## config.mk

```make
export PLATFORM = asap7
export DESIGN_NAME = seq_digit_adder
export DESIGN_NICKNAME = d
export VERILOG_FILES = /design/src/rtl/seq_digit_adder.sv
export SDC_FILE = /design/constraint.sdc
export NUM_CORES = 1
export LEC_CHECK = 0
export ABC_AREA = 1
export ABC_CLOCK_PERIOD_IN_PS = 335
export BUFFER_PORTS_ARGS = -buffer_cell BUFx4_ASAP7_75t_R
export CAP_MARGIN = 20
export CORE_MARGIN = 1.2
export CORE_UTILIZATION = 35
export CORNER = TC
export CTS_CLUSTER_SIZE = 10
export DETAILED_ROUTE_END_ITERATION = 8
export PLACE_DENSITY = 0.55
export SLEW_MARGIN = 10
export SYNTH_ARGS = -nofsm -noshare
export SYNTH_HDL_FRONTEND = slang
export SYNTH_SLANG_ARGS = --single-unit
```

## constraint.sdc

```tcl
# times in ps, capacitances in fF
create_clock -name clk -period 335 [get_ports clk]
set_input_delay 16.75 -clock clk [delete_from_list [all_inputs] [get_ports clk]]
set_output_delay 16.75 -clock clk [all_outputs]
set_load 2 [all_outputs]
```

## src/rtl/seq_digit_adder.sv

```systemverilog
// Digit-serial ripple-carry add/subtract unit: DIGIT bits per clock, LSB digit first, valid/ready on both sides.
// Optional macro SEQ_DIGIT_ADDER_ACCUM_EN adds acc_sel to reuse the held sum as operand A.
module seq_digit_adder #(
   parameter int WIDTH = 16,
   parameter int DIGIT = 4
) (
   input  logic             clk,
   input  logic             rst_n,
   input  logic             in_valid,
   output logic             in_ready,
   input  logic [WIDTH-1:0] a,
   input  logic [WIDTH-1:0] b,
   input  logic             cin,
   input  logic             sub,
`ifdef SEQ_DIGIT_ADDER_ACCUM_EN
   input  logic             acc_sel,
`endif
   output logic             out_valid,
   input  logic             out_ready,
   output logic [WIDTH-1:0] sum,
   output logic             cout,
   output logic             ovf
);

   localparam int NDIG = WIDTH / DIGIT;
   localparam int CW   = (NDIG > 1) ? $clog2(NDIG) : 1;

   typedef enum logic [1:0] {IDLE, RUN, DONE} state_t;

   state_t           state_reg;
   logic             in_ready_reg;
   logic             out_valid_reg;
   logic [WIDTH-1:0] a_sh_reg;
   logic [WIDTH-1:0] b_sh_reg;
   logic             carry_reg;
   logic [CW-1:0]    cnt_reg;
   logic [WIDTH-1:0] sum_reg;
   logic             cout_reg;
   logic             ovf_reg;

   logic [WIDTH-1:0] a_sh_next;
   logic [WIDTH-1:0] b_sh_next;
   logic [WIDTH-1:0] sum_next;
   logic [WIDTH-1:0] a_src;
   logic [DIGIT:0]   c_chain;
   logic [DIGIT-1:0] dig_sum;
   logic             last_digit;

`ifdef SEQ_DIGIT_ADDER_ACCUM_EN
   assign a_src = acc_sel ? sum_reg : a;
`else
   assign a_src = a;
`endif

   // DIGIT-wide full-adder chain fed by the registered inter-digit carry
   assign c_chain[0] = carry_reg;
   generate
      for (genvar gi = 0; gi < DIGIT; gi++) begin : g_fa
         assign dig_sum[gi]   = a_sh_reg[gi] ^ b_sh_reg[gi] ^ c_chain[gi];
         assign c_chain[gi+1] = (a_sh_reg[gi] & b_sh_reg[gi]) |
                                (c_chain[gi] & (a_sh_reg[gi] ^ b_sh_reg[gi]));
      end
   endgenerate

   generate
      if (DIGIT < WIDTH) begin : g_multi
         localparam int RW = WIDTH - DIGIT;
         logic [RW-1:0] res_reg;
         logic [WIDTH-1:0] res_cat;

         // res_reg holds the digits finished so far, top-aligned; the last digit joins on the way out
         assign res_cat   = {dig_sum, res_reg};
         assign sum_next  = res_cat;
         assign a_sh_next = {{DIGIT{1'b0}}, a_sh_reg[WIDTH-1:DIGIT]};
         assign b_sh_next = {{DIGIT{1'b0}}, b_sh_reg[WIDTH-1:DIGIT]};

         always_ff @(posedge clk) begin
            if (!rst_n)
               res_reg <= '0;
            else if (state_reg == RUN)
               res_reg <= res_cat[WIDTH-1:DIGIT];
         end
      end else begin : g_single
         assign sum_next  = dig_sum;
         assign a_sh_next = '0;
         assign b_sh_next = '0;
      end
   endgenerate

   assign last_digit = (cnt_reg == CW'(NDIG - 1));

   always_ff @(posedge clk) begin
      if (!rst_n) begin
         state_reg     <= IDLE;
         in_ready_reg  <= 1'b1;
         out_valid_reg <= 1'b0;
         a_sh_reg      <= '0;
         b_sh_reg      <= '0;
         carry_reg     <= 1'b0;
         cnt_reg       <= '0;
         sum_reg       <= '0;
         cout_reg      <= 1'b0;
         ovf_reg       <= 1'b0;
      end else begin
         case (state_reg)
            IDLE: begin
               if (in_valid) begin
                  a_sh_reg     <= a_src;
                  b_sh_reg     <= sub ? ~b : b;
                  carry_reg    <= sub | cin;
                  cnt_reg      <= '0;
                  state_reg    <= RUN;
                  in_ready_reg <= 1'b0;
               end
            end
            RUN: begin
               a_sh_reg  <= a_sh_next;
               b_sh_reg  <= b_sh_next;
               carry_reg <= c_chain[DIGIT];
               cnt_reg   <= cnt_reg + 1'b1;
               if (last_digit) begin
                  sum_reg       <= sum_next;
                  cout_reg      <= c_chain[DIGIT];
                  ovf_reg       <= c_chain[DIGIT] ^ c_chain[DIGIT-1];
                  state_reg     <= DONE;
                  out_valid_reg <= 1'b1;
               end
            end
            DONE: begin
               if (out_ready) begin
                  state_reg     <= IDLE;
                  out_valid_reg <= 1'b0;
                  in_ready_reg  <= 1'b1;
               end
            end
            default: begin
               state_reg     <= IDLE;
               in_ready_reg  <= 1'b1;
               out_valid_reg <= 1'b0;
            end
         endcase
      end
   end

   assign in_ready  = in_ready_reg;
   assign out_valid = out_valid_reg;
   assign sum       = sum_reg;
   assign cout      = cout_reg;
   assign ovf       = ovf_reg;

endmodule
```

==> results of run 1 <==
-- final cells by class --
class | count | area share
inverters | 87 | 0.0608
multi-input cells | 247 | 0.429
clock buffers | 13 | 0.0270
repair buffers | 88 | 0.130
flip-flops and latches | 69 | 0.311
well taps | 90 | 0.0405
clock inverters | 2 | 0.00225
-- worst paths after layout --
path         slack (ps)  depth (start not counted)        end        start
max                  14                         11    sum[15]  b_sh_reg[0]
min                   2                          5  carry_reg          cin
max reg2reg          14                         11    sum[15]  b_sh_reg[0]
min reg2reg          52                          1   in_ready     in_ready
-- synthesized netlist by cell type (all sizes together) --
cell type / n
AND3: 1
AND2: 16
INV: 87
XOR2: 17
OA21: 1
FA: 4
DFFHQN: 69
OR3: 1
NAND2: 29
BUF: 28
OAI21: 55
AOI21: 77
NAND3: 3
NOR2: 26
AO21: 17
-- per-stage QoR --
| stage | setup slack [ps] | instance area (µm²) |
|---|---|---|
| finish | 14.5 | 64.7 |
| global route | -6.73 | 64.7 |
| CTS | 6.58 | 64.7 |
| detailed placement | 6.80 | 61.1 |
| global placement | 10.4 | 61.1 |
| floorplan | 14.8 | 54.4 |
-- critical path, stage by stage, from the launching register on --
cell      delay [ps]
DFFHQNx1          56
INVx2             14
FAx1              23
INVx1             17
FAx1              22
INVx1             17
FAx1              29
INVx1             19
FAx1              65
INVx1             20
OAI21x1           12
NOR2x1            12
-- cell families after synthesis --
kind of cell | after synthesis | share of synthesized area
simple gates | 76 | 0.133
compound gates | 150 | 0.312
flops | 69 | 0.370
xor+xnor | 17 | 0.0501
buf+inv | 115 | 0.121
fa+ha+maj | 4 | 0.0150
-- metal layers --
layer,routed length (µm),vias to the layer above,share of wire,track usage
M1,-,1469,-,-
M2,396,1738,0.42,0.119
M3,446,94,0.48,0.106
M4,53,33,0.057,0.0260
M5,39,0,0.042,0.0196
M6,0,0,0,0
M7,0,-,0,0
-- timing repair --
item / 4_1_cts / 5_1_grt
endpoints found under the setup margin: 0 / 2
endpoints found under the hold margin: 29 / 0
gates resized for setup: 0 / 3
hold buffers: 23 / 0
-- power breakdown --
| part | internal, µW | switching (µW) | leakage (µW) | total, µW |
|---|---|---|---|---|
| Combinational | 55.9 | 79.5 | 0.0363 | 135 |
| Clock | 101 | 86.7 | 0.00246 | 188 |
| Sequential | 265 | 10.5 | 0.0155 | 275 |
==> flow_metrics.env, run 1 <==
export IMPL_fin_crit_ps=321
export IMPL_drc=0
export IMPL_synth_avg_cell_area_um2=0.126
export IMPL_post_route_util=0.429
export IMPL_power_uw=598
export IMPL_multi_input_area_um2=27.7
export IMPL_io_buffers=57
export IMPL_clkSlewWorstSetupHoldPaths_ps=23
export IMPL_worstPathArrival_ps=371
export IMPL_insertion_delay_ps=64
export IMPL_irDropWorstVdd_v=0.00277
export IMPL_status="complete, no violations"
export IMPL_synth_top_cell_area_share=0.370
export IMPL_numCtsBuffers=9
export IMPL_wl_um=936
export IMPL_final_nets=544
export IMPL_seq_area_um2=20.1
export IMPL_max_freq_mhz=3120
export IMPL_fillCellCount=789
export IMPL_grt_pass1_vias=3420
export IMPL_synthToLayoutAreaGrowth_pct=19.0
export IMPL_syn_num_nets=473
export IMPL_cts_buffer_depth=2
export IMPL_syn_area_um2=54.4
export IMPL_core_area_um2=151
export IMPL_rows=45
export IMPL_die_area_um2=221
export IMPL_finalHoldViolations=0
export IMPL_finClkSkew_ps=3.93
export IMPL_grt_total_usage=0.0554
export IMPL_fin_cells=596
export IMPL_worstSetupPathType="flip-flop to flip-flop"
export IMPL_cp_required_ps=386
export IMPL_via_count=3334
export IMPL_critPathLaunchType="flip-flop"
export IMPL_grt_max_degree=52
export IMPL_drtPass1Iterations=4
export IMPL_cts_tree="built"
export IMPL_ios=58
export IMPL_holdWs_ps=1.76
export IMPL_cts_sinks=69
export IMPL_grt_ovfl_total=0
export IMPL_grt_pass1_wl_um=1600
export IMPL_synth_seq_cells=69
export IMPL_cp_max_fo=3
export IMPL_period_share=0.957
export IMPL_fp_dieH_um=14.9
export IMPL_yosysWarnings=1
export IMPL_place_congestion=0.529
export IMPL_power_density_nw_per_um2=9240
export IMPL_detail_route_antenna_nets=0
export IMPL_yosysSeqAreaShare=0.370
export IMPL_final_common_cell="INVx1"
export IMPL_ys_types=25
export IMPL_cap_violations=0
export IMPL_antenna_cells=0
export IMPL_layout_common_cells="INVx1, AOI21x1, DFFHQNx1"
export IMPL_drt_iter0_markers=81
export IMPL_postCtsSetupBuffers=0
export IMPL_cts_root_buffer="BUFx4"
export IMPL_yosys_top_cells_area="DFFHQNx1, AOI21x1, OAI21x1"
export IMPL_routed_via_density=5.59
export IMPL_end_kind="flip-flop"
export IMPL_min_path_type="input port to flip-flop"
export IMPL_start_util=0.361
export IMPL_drive_gt1_frac=0.294
export IMPL_rsz0062_at_grt="yes"
export IMPL_fin_tns_setup_ps=0
export IMPL_dpl_cell_count=558
export IMPL_setup_viol=0
export IMPL_clock_tree_htree_level_count=3
export IMPL_dp_hpwl_um=672
export IMPL_p_leak_uw=0.0542
export IMPL_relSlewSlack=0.500
export IMPL_die_x_um=14.9
export IMPL_wl_per_cell_um=1.57
export IMPL_drv_slew=0
export IMPL_synth_cells=431
export IMPL_synth_top_area_cell="DFFHQNx1"
export IMPL_worstMarginPinSlew_ps=160
Power figures use the tool's default switching activity.
==> inputs of run 2 (changes only) <==
CELL_PAD_IN_SITES_DETAIL_PLACEMENT = 0   (was unset)
CELL_PAD_IN_SITES_GLOBAL_PLACEMENT = 1   (was unset)
CORE_MARGIN = 0.75   (was 1.2)
CTS_CLUSTER_SIZE = unset   (was 10)
PLACE_DENSITY = 0.66   (was 0.55)
==> flow_metrics.env, run 2 (same netlist as run 1, synthesis figures left out) <==
export IMPL_status="complete, no violations"
export IMPL_setup_viol=0
export IMPL_drtPass1Iterations=3
export IMPL_min_path_type="input port to flip-flop"
export IMPL_path_cells="INVx2 -> FAx1 -> INVx1 -> FAx1 -> INVx1 -> FAx1 -> INVx1 -> FAx1 -> INVx1 -> OAI21x1 -> NOR2x1"
export IMPL_fp_dieH_um=14.0
export IMPL_drc=0
export IMPL_setup_slack_ps=14.9
export IMPL_cts_sinks=69
export IMPL_drv_slew=0
export IMPL_relSlewSlack=0.499
export IMPL_drive_gt1_frac=0.295
export IMPL_combinationalPowerShare=0.221
export IMPL_final_common_cell="INVx1"
export IMPL_r2r_slack_ps=15
export IMPL_synthToLayoutAreaGrowth_pct=19.7
export IMPL_cp_top_family="adder cells"
export IMPL_cts_buffer_depth=2
export IMPL_critPathLaunchType="flip-flop"
export IMPL_cp_max_fo=2
export IMPL_die_area_um2=195
export IMPL_rsz0062_at_grt="yes"
export IMPL_fillCellCount=807
export IMPL_end_kind="flip-flop"
export IMPL_cts_root_buffer="BUFx4"
export IMPL_period_share=0.956
export IMPL_grt_max_degree=52
export IMPL_post_place_ws_ps=-2.45
export IMPL_seq_power_share=0.444
export IMPL_insertion_delay_ps=63
export IMPL_via_count=3376
export IMPL_die_x_um=14.0
export IMPL_p_sw_frac=0.288
export IMPL_worstMarginPinSlew_ps=160
export IMPL_io_buffers=57
export IMPL_grt_pass1_vias=3421
export IMPL_finalHoldViolations=0
export IMPL_irDropWorstVdd_v=0.00251
export IMPL_clock_tree_htree_level_count=3
export IMPL_cts_tree="built"
export IMPL_hold_depth=5
export IMPL_worstSetupPathType="flip-flop to flip-flop"
export IMPL_crit_buf_inv=5
export IMPL_final_nets=546
export IMPL_dp_hpwl_um=630
export IMPL_p_switching_uw=179
export IMPL_place_congestion=0.519
export IMPL_seq_area_um2=20.1
export IMPL_p_leak_uw=0.0550
export IMPL_wl_um=918
export IMPL_numCtsBuffers=9
export IMPL_grt_pass1_wl_um=1560
export IMPL_intPower_uw=441
export IMPL_antenna_cells=0
export IMPL_max_freq_mhz=3120
export IMPL_fin_crit_ps=320
export IMPL_max_stage_delay_ps=57
export IMPL_worstPathArrival_ps=370
export IMPL_fin_cells=598
export IMPL_rows=45
export IMPL_routed_via_density=5.65
export IMPL_critPathSlowestCell="FAx1"
export IMPL_clock_power_share=0.335
export IMPL_finClkSkew_ps=3.88
export IMPL_dpl_cell_count=558
export IMPL_reg2reg_depth=11
export IMPL_multi_input_area_um2=27.7
export IMPL_grt_ovfl_total=0
export IMPL_cp_depth=11
export IMPL_core_area_um2=151
export IMPL_drt_iter0_markers=55
export IMPL_cp_required_ps=385
export IMPL_layout_common_cells="INVx1, AOI21x1, DFFHQNx1"
export IMPL_wl_per_cell_um=1.54
export IMPL_grt_total_usage=0.0632
export IMPL_cap_violations=0
export IMPL_ios=58
export IMPL_power_density_nw_per_um2=9510
export IMPL_start_util=0.361
export IMPL_clkSlewWorstSetupHoldPaths_ps=22
export IMPL_detail_route_antenna_nets=0
==> run 2: changes by cell type in the layout (fill, tap and decap cells not counted) <==
cell,change
INVx1,+1
BUFx4f,-1
BUFx10,+2
INVx2,-1
BUFx3,+3
INVx3,-1
BUFx2,-1
==> run 2: power by group through the flow <==
stage / Clock (µW) / Sequential, µW / Combinational [µW]
detailed placement: 0 / 285 / 131
global route: 220 / 276 / 146
CTS: 211 / 275 / 137
floorplan: 0 / 284 / 111
global placement: 0 / 285 / 131
finish: 208 / 275 / 137
==> run 2: routing by layer <==
metal | GRT usage | share of wire | wire (µm)
M7 | 0 | 0 | 0
M6 | 0 | 0 | 0
M5 | 0.0272 | 0.035 | 32
M4 | 0.0207 | 0.056 | 51
M3 | 0.122 | 0.49 | 446
M2 | 0.139 | 0.42 | 387
==> run 2: final timing paths <==
check / to / start
worst max-delay path: sum[15] / a_sh_reg[0]
worst min-delay path: carry_reg / cin
worst max register to register: sum[15] / a_sh_reg[0]
worst min register to register: in_ready / in_ready
==> run 2: layout make-up <==
cell class,instances,area share
well taps,90,0.0403
inverters,87,0.0602
clock buffers,14,0.0313
multi-input cells,247,0.426
repair buffers,90,0.132
flip-flops and latches,69,0.309
clock inverters,1,0.00112
==> run 2: worst min-delay path, cell delays in order <==
cell,delay (ps)
BUFx4,22
NOR2x1,10
NOR2x1,12
NOR2x1,11
AOI21x1,9
==> run 2: timing repair <==
item,in CTS,in global routing
hold endpoints to repair,19,1
gates resized for setup,0,2
pin swaps,1,0
gates cloned,0,0
setup buffers,1,2
endpoints found under the setup margin,1,2
hold buffers,21,1
==> run 2: through the flow <==
stage	total power (µW)	setup TNS, ps	hold WS, ps	utilization	area [µm²]
after detailed placement	416	-2.45	52.2	0.405	61.1
after CTS	623	0	0.367	0.430	64.9
after global placement	416	0	51.9	0.405	61.1
final	619	0	4.97	0.432	65.1
after floorplan	395	0	26.2	-	54.4
after global routing	641	-9.29	1.19	0.432	65.1
==> inputs of run 3 (changes only) <==
CORE_MARGIN = 2.5   (was 0.75)
==> flow_metrics.env, run 3 (same netlist as run 1, synthesis figures left out) <==
export IMPL_crit_buf_inv=5
export IMPL_worstPathArrival_ps=380
export IMPL_place_congestion=0.509
export IMPL_via_count=3442
export IMPL_detail_route_antenna_nets=0
export IMPL_relSlewSlack=0.492
export IMPL_rsz0062_at_grt="yes"
export IMPL_irDropWorstVdd_v=0.00258
export IMPL_min_path_type="input port to flip-flop"
export IMPL_intPower_uw=443
export IMPL_rows=45
export IMPL_path_cells="INVx2 -> FAx1 -> INVx1 -> FAx1 -> INVx1 -> FAx1 -> INVx1 -> FAx1 -> INVx1 -> OAI21x1 -> NOR2x1"
export IMPL_insertion_delay_ps=65
export IMPL_p_sw_frac=0.301
export IMPL_wl_um=1010
export IMPL_seq_power_share=0.434
export IMPL_layout_common_cells="INVx1, AOI21x1, DFFHQNx1"
export IMPL_cts_buffer_depth=2
export IMPL_grt_pass1_vias=3247
export IMPL_final_common_cell="INVx1"
export IMPL_grt_ovfl_total=0
export IMPL_drv_slew=0
export IMPL_end_kind="flip-flop"
export IMPL_start_util=0.361
export IMPL_p_switching_uw=190
export IMPL_ios=58
export IMPL_fin_crit_ps=328
export IMPL_clock_power_share=0.347
export IMPL_status="complete, no violations"
export IMPL_critPathLaunchType="flip-flop"
export IMPL_io_buffers=57
export IMPL_drtPass1Iterations=3
export IMPL_drive_gt1_frac=0.316
export IMPL_max_stage_delay_ps=67
export IMPL_finClkSkew_ps=4.67
export IMPL_post_route_util=0.439
export IMPL_clock_tree_htree_level_count=3
export IMPL_numCtsBuffers=9
export IMPL_die_area_um2=305
export IMPL_cts_tree="built"
export IMPL_cp_required_ps=387
export IMPL_core_area_um2=151
export IMPL_cap_violations=0
export IMPL_holdWs_ps=3.94
export IMPL_clkSlewWorstSetupHoldPaths_ps=24
export IMPL_synthToLayoutAreaGrowth_pct=21.6
export IMPL_worstMarginPinSlew_ps=163
export IMPL_die_x_um=17.5
export IMPL_grt_max_degree=52
export IMPL_setup_viol=0
export IMPL_drc=0
export IMPL_combinationalPowerShare=0.220
export IMPL_p_leak_uw=0.0558
export IMPL_power_density_nw_per_um2=9570
export IMPL_period_share=0.979
export IMPL_finalHoldViolations=0
export IMPL_final_nets=559
export IMPL_cp_max_fo=3
export IMPL_critPathSlowestCell="FAx1"
export IMPL_grt_total_usage=0.0422
export IMPL_dp_hpwl_um=729
export IMPL_cts_sinks=69
export IMPL_antenna_cells=0
export IMPL_wl_per_cell_um=1.65
export IMPL_fp_dieH_um=17.5
export IMPL_grt_pass1_wl_um=1630
export IMPL_worstSetupPathType="flip-flop to flip-flop"
export IMPL_max_freq_mhz=3050
export IMPL_drt_iter0_markers=52
export IMPL_cts_root_buffer="BUFx4"
export IMPL_cp_top_family="adder cells"
export IMPL_fillCellCount=809
export IMPL_routed_via_density=5.62
==> run 3: changes by cell type in the layout (fill, tap and decap cells not counted), sizes merged <==
| cell | delta |
|---|---|
| BUF | +11 |
| INV | +3 |
==> run 3: final cells by class <==
type                            count  area [µm²]  share of cell area
Multi-Input combinational cell    247        27.7               0.419
Sequential cell                    69        20.1               0.304
Timing Repair Buffer              103        9.48               0.143
Inverter                           87        3.94              0.0595
Tap cell                           90        2.62              0.0396
Clock buffer                       12        1.91              0.0288
Clock inverter                      4       0.394             0.00595
==> run 3: metal layers <==
layer / GRT usage / share of wire / vias up / routed length (µm)
M7: 0 / 0 / - / 0
M6: 0 / 0 / 0 / 0
M5: 0.0146 / 0.048 / 0 / 48
M4: 0.0275 / 0.091 / 37 / 92
M3: 0.0746 / 0.44 / 97 / 439
M2: 0.0911 / 0.42 / 1808 / 428
M1: - / - / 1500 / -
==> run 3: path summary, 6_finish.rpt <==
check                                 start        end  slack [ps]  depth (start not counted)
worst min-delay path              out_ready  out_valid           4                          5
worst max-delay path            a_sh_reg[0]    sum[15]           7                         11
worst max register to register  a_sh_reg[0]    sum[15]           7                         11
worst min register to register     in_ready   in_ready          51                          1
==> run 3: per-stage QoR <==
stage | total power (µW) | setup slack [ps] | instance area [µm²] | TNS, ps | cells
finish | 633 | 6.87 | 66.2 | 0 | 612
global route | 655 | -13.6 | 66.2 | -20.2 | 612
CTS | 635 | 4.78 | 65.2 | 0 | 599
detailed placement | 417 | 3.84 | 61.1 | 0 | 558
global placement | 417 | 9.06 | 61.1 | 0 | 558
floorplan | 395 | 14.8 | 54.4 | 0 | 431
==> run 3: repair_timing <==
action                                  in CTS  in global routing
resized for setup                            0                  3
hold buffers                                25                 12
hold endpoints to repair                    28                 12
setup buffers                                0                  1
endpoints found under the setup margin       0                  2
==> run 3: power by group through the flow <==
stage                     logic (µW)  registers (µW)  clock network [µW]
after floorplan                  111             284                   0
after global placement           132             285                   0
after detailed placement         133             285                   0
after CTS                        138             275                 223
after global routing             147             276                 232
final                            139             275                 220
==> run 3: worst register-to-register path, stage by stage, from the launching register on <==
cell      delay, ps
DFFHQNx1         56
INVx2            13
FAx1             24
INVx1            17
FAx1             23
INVx1            19
FAx1             30
INVx1            21
FAx1             67
INVx1            20
OAI21x1          12
NOR2x1           14
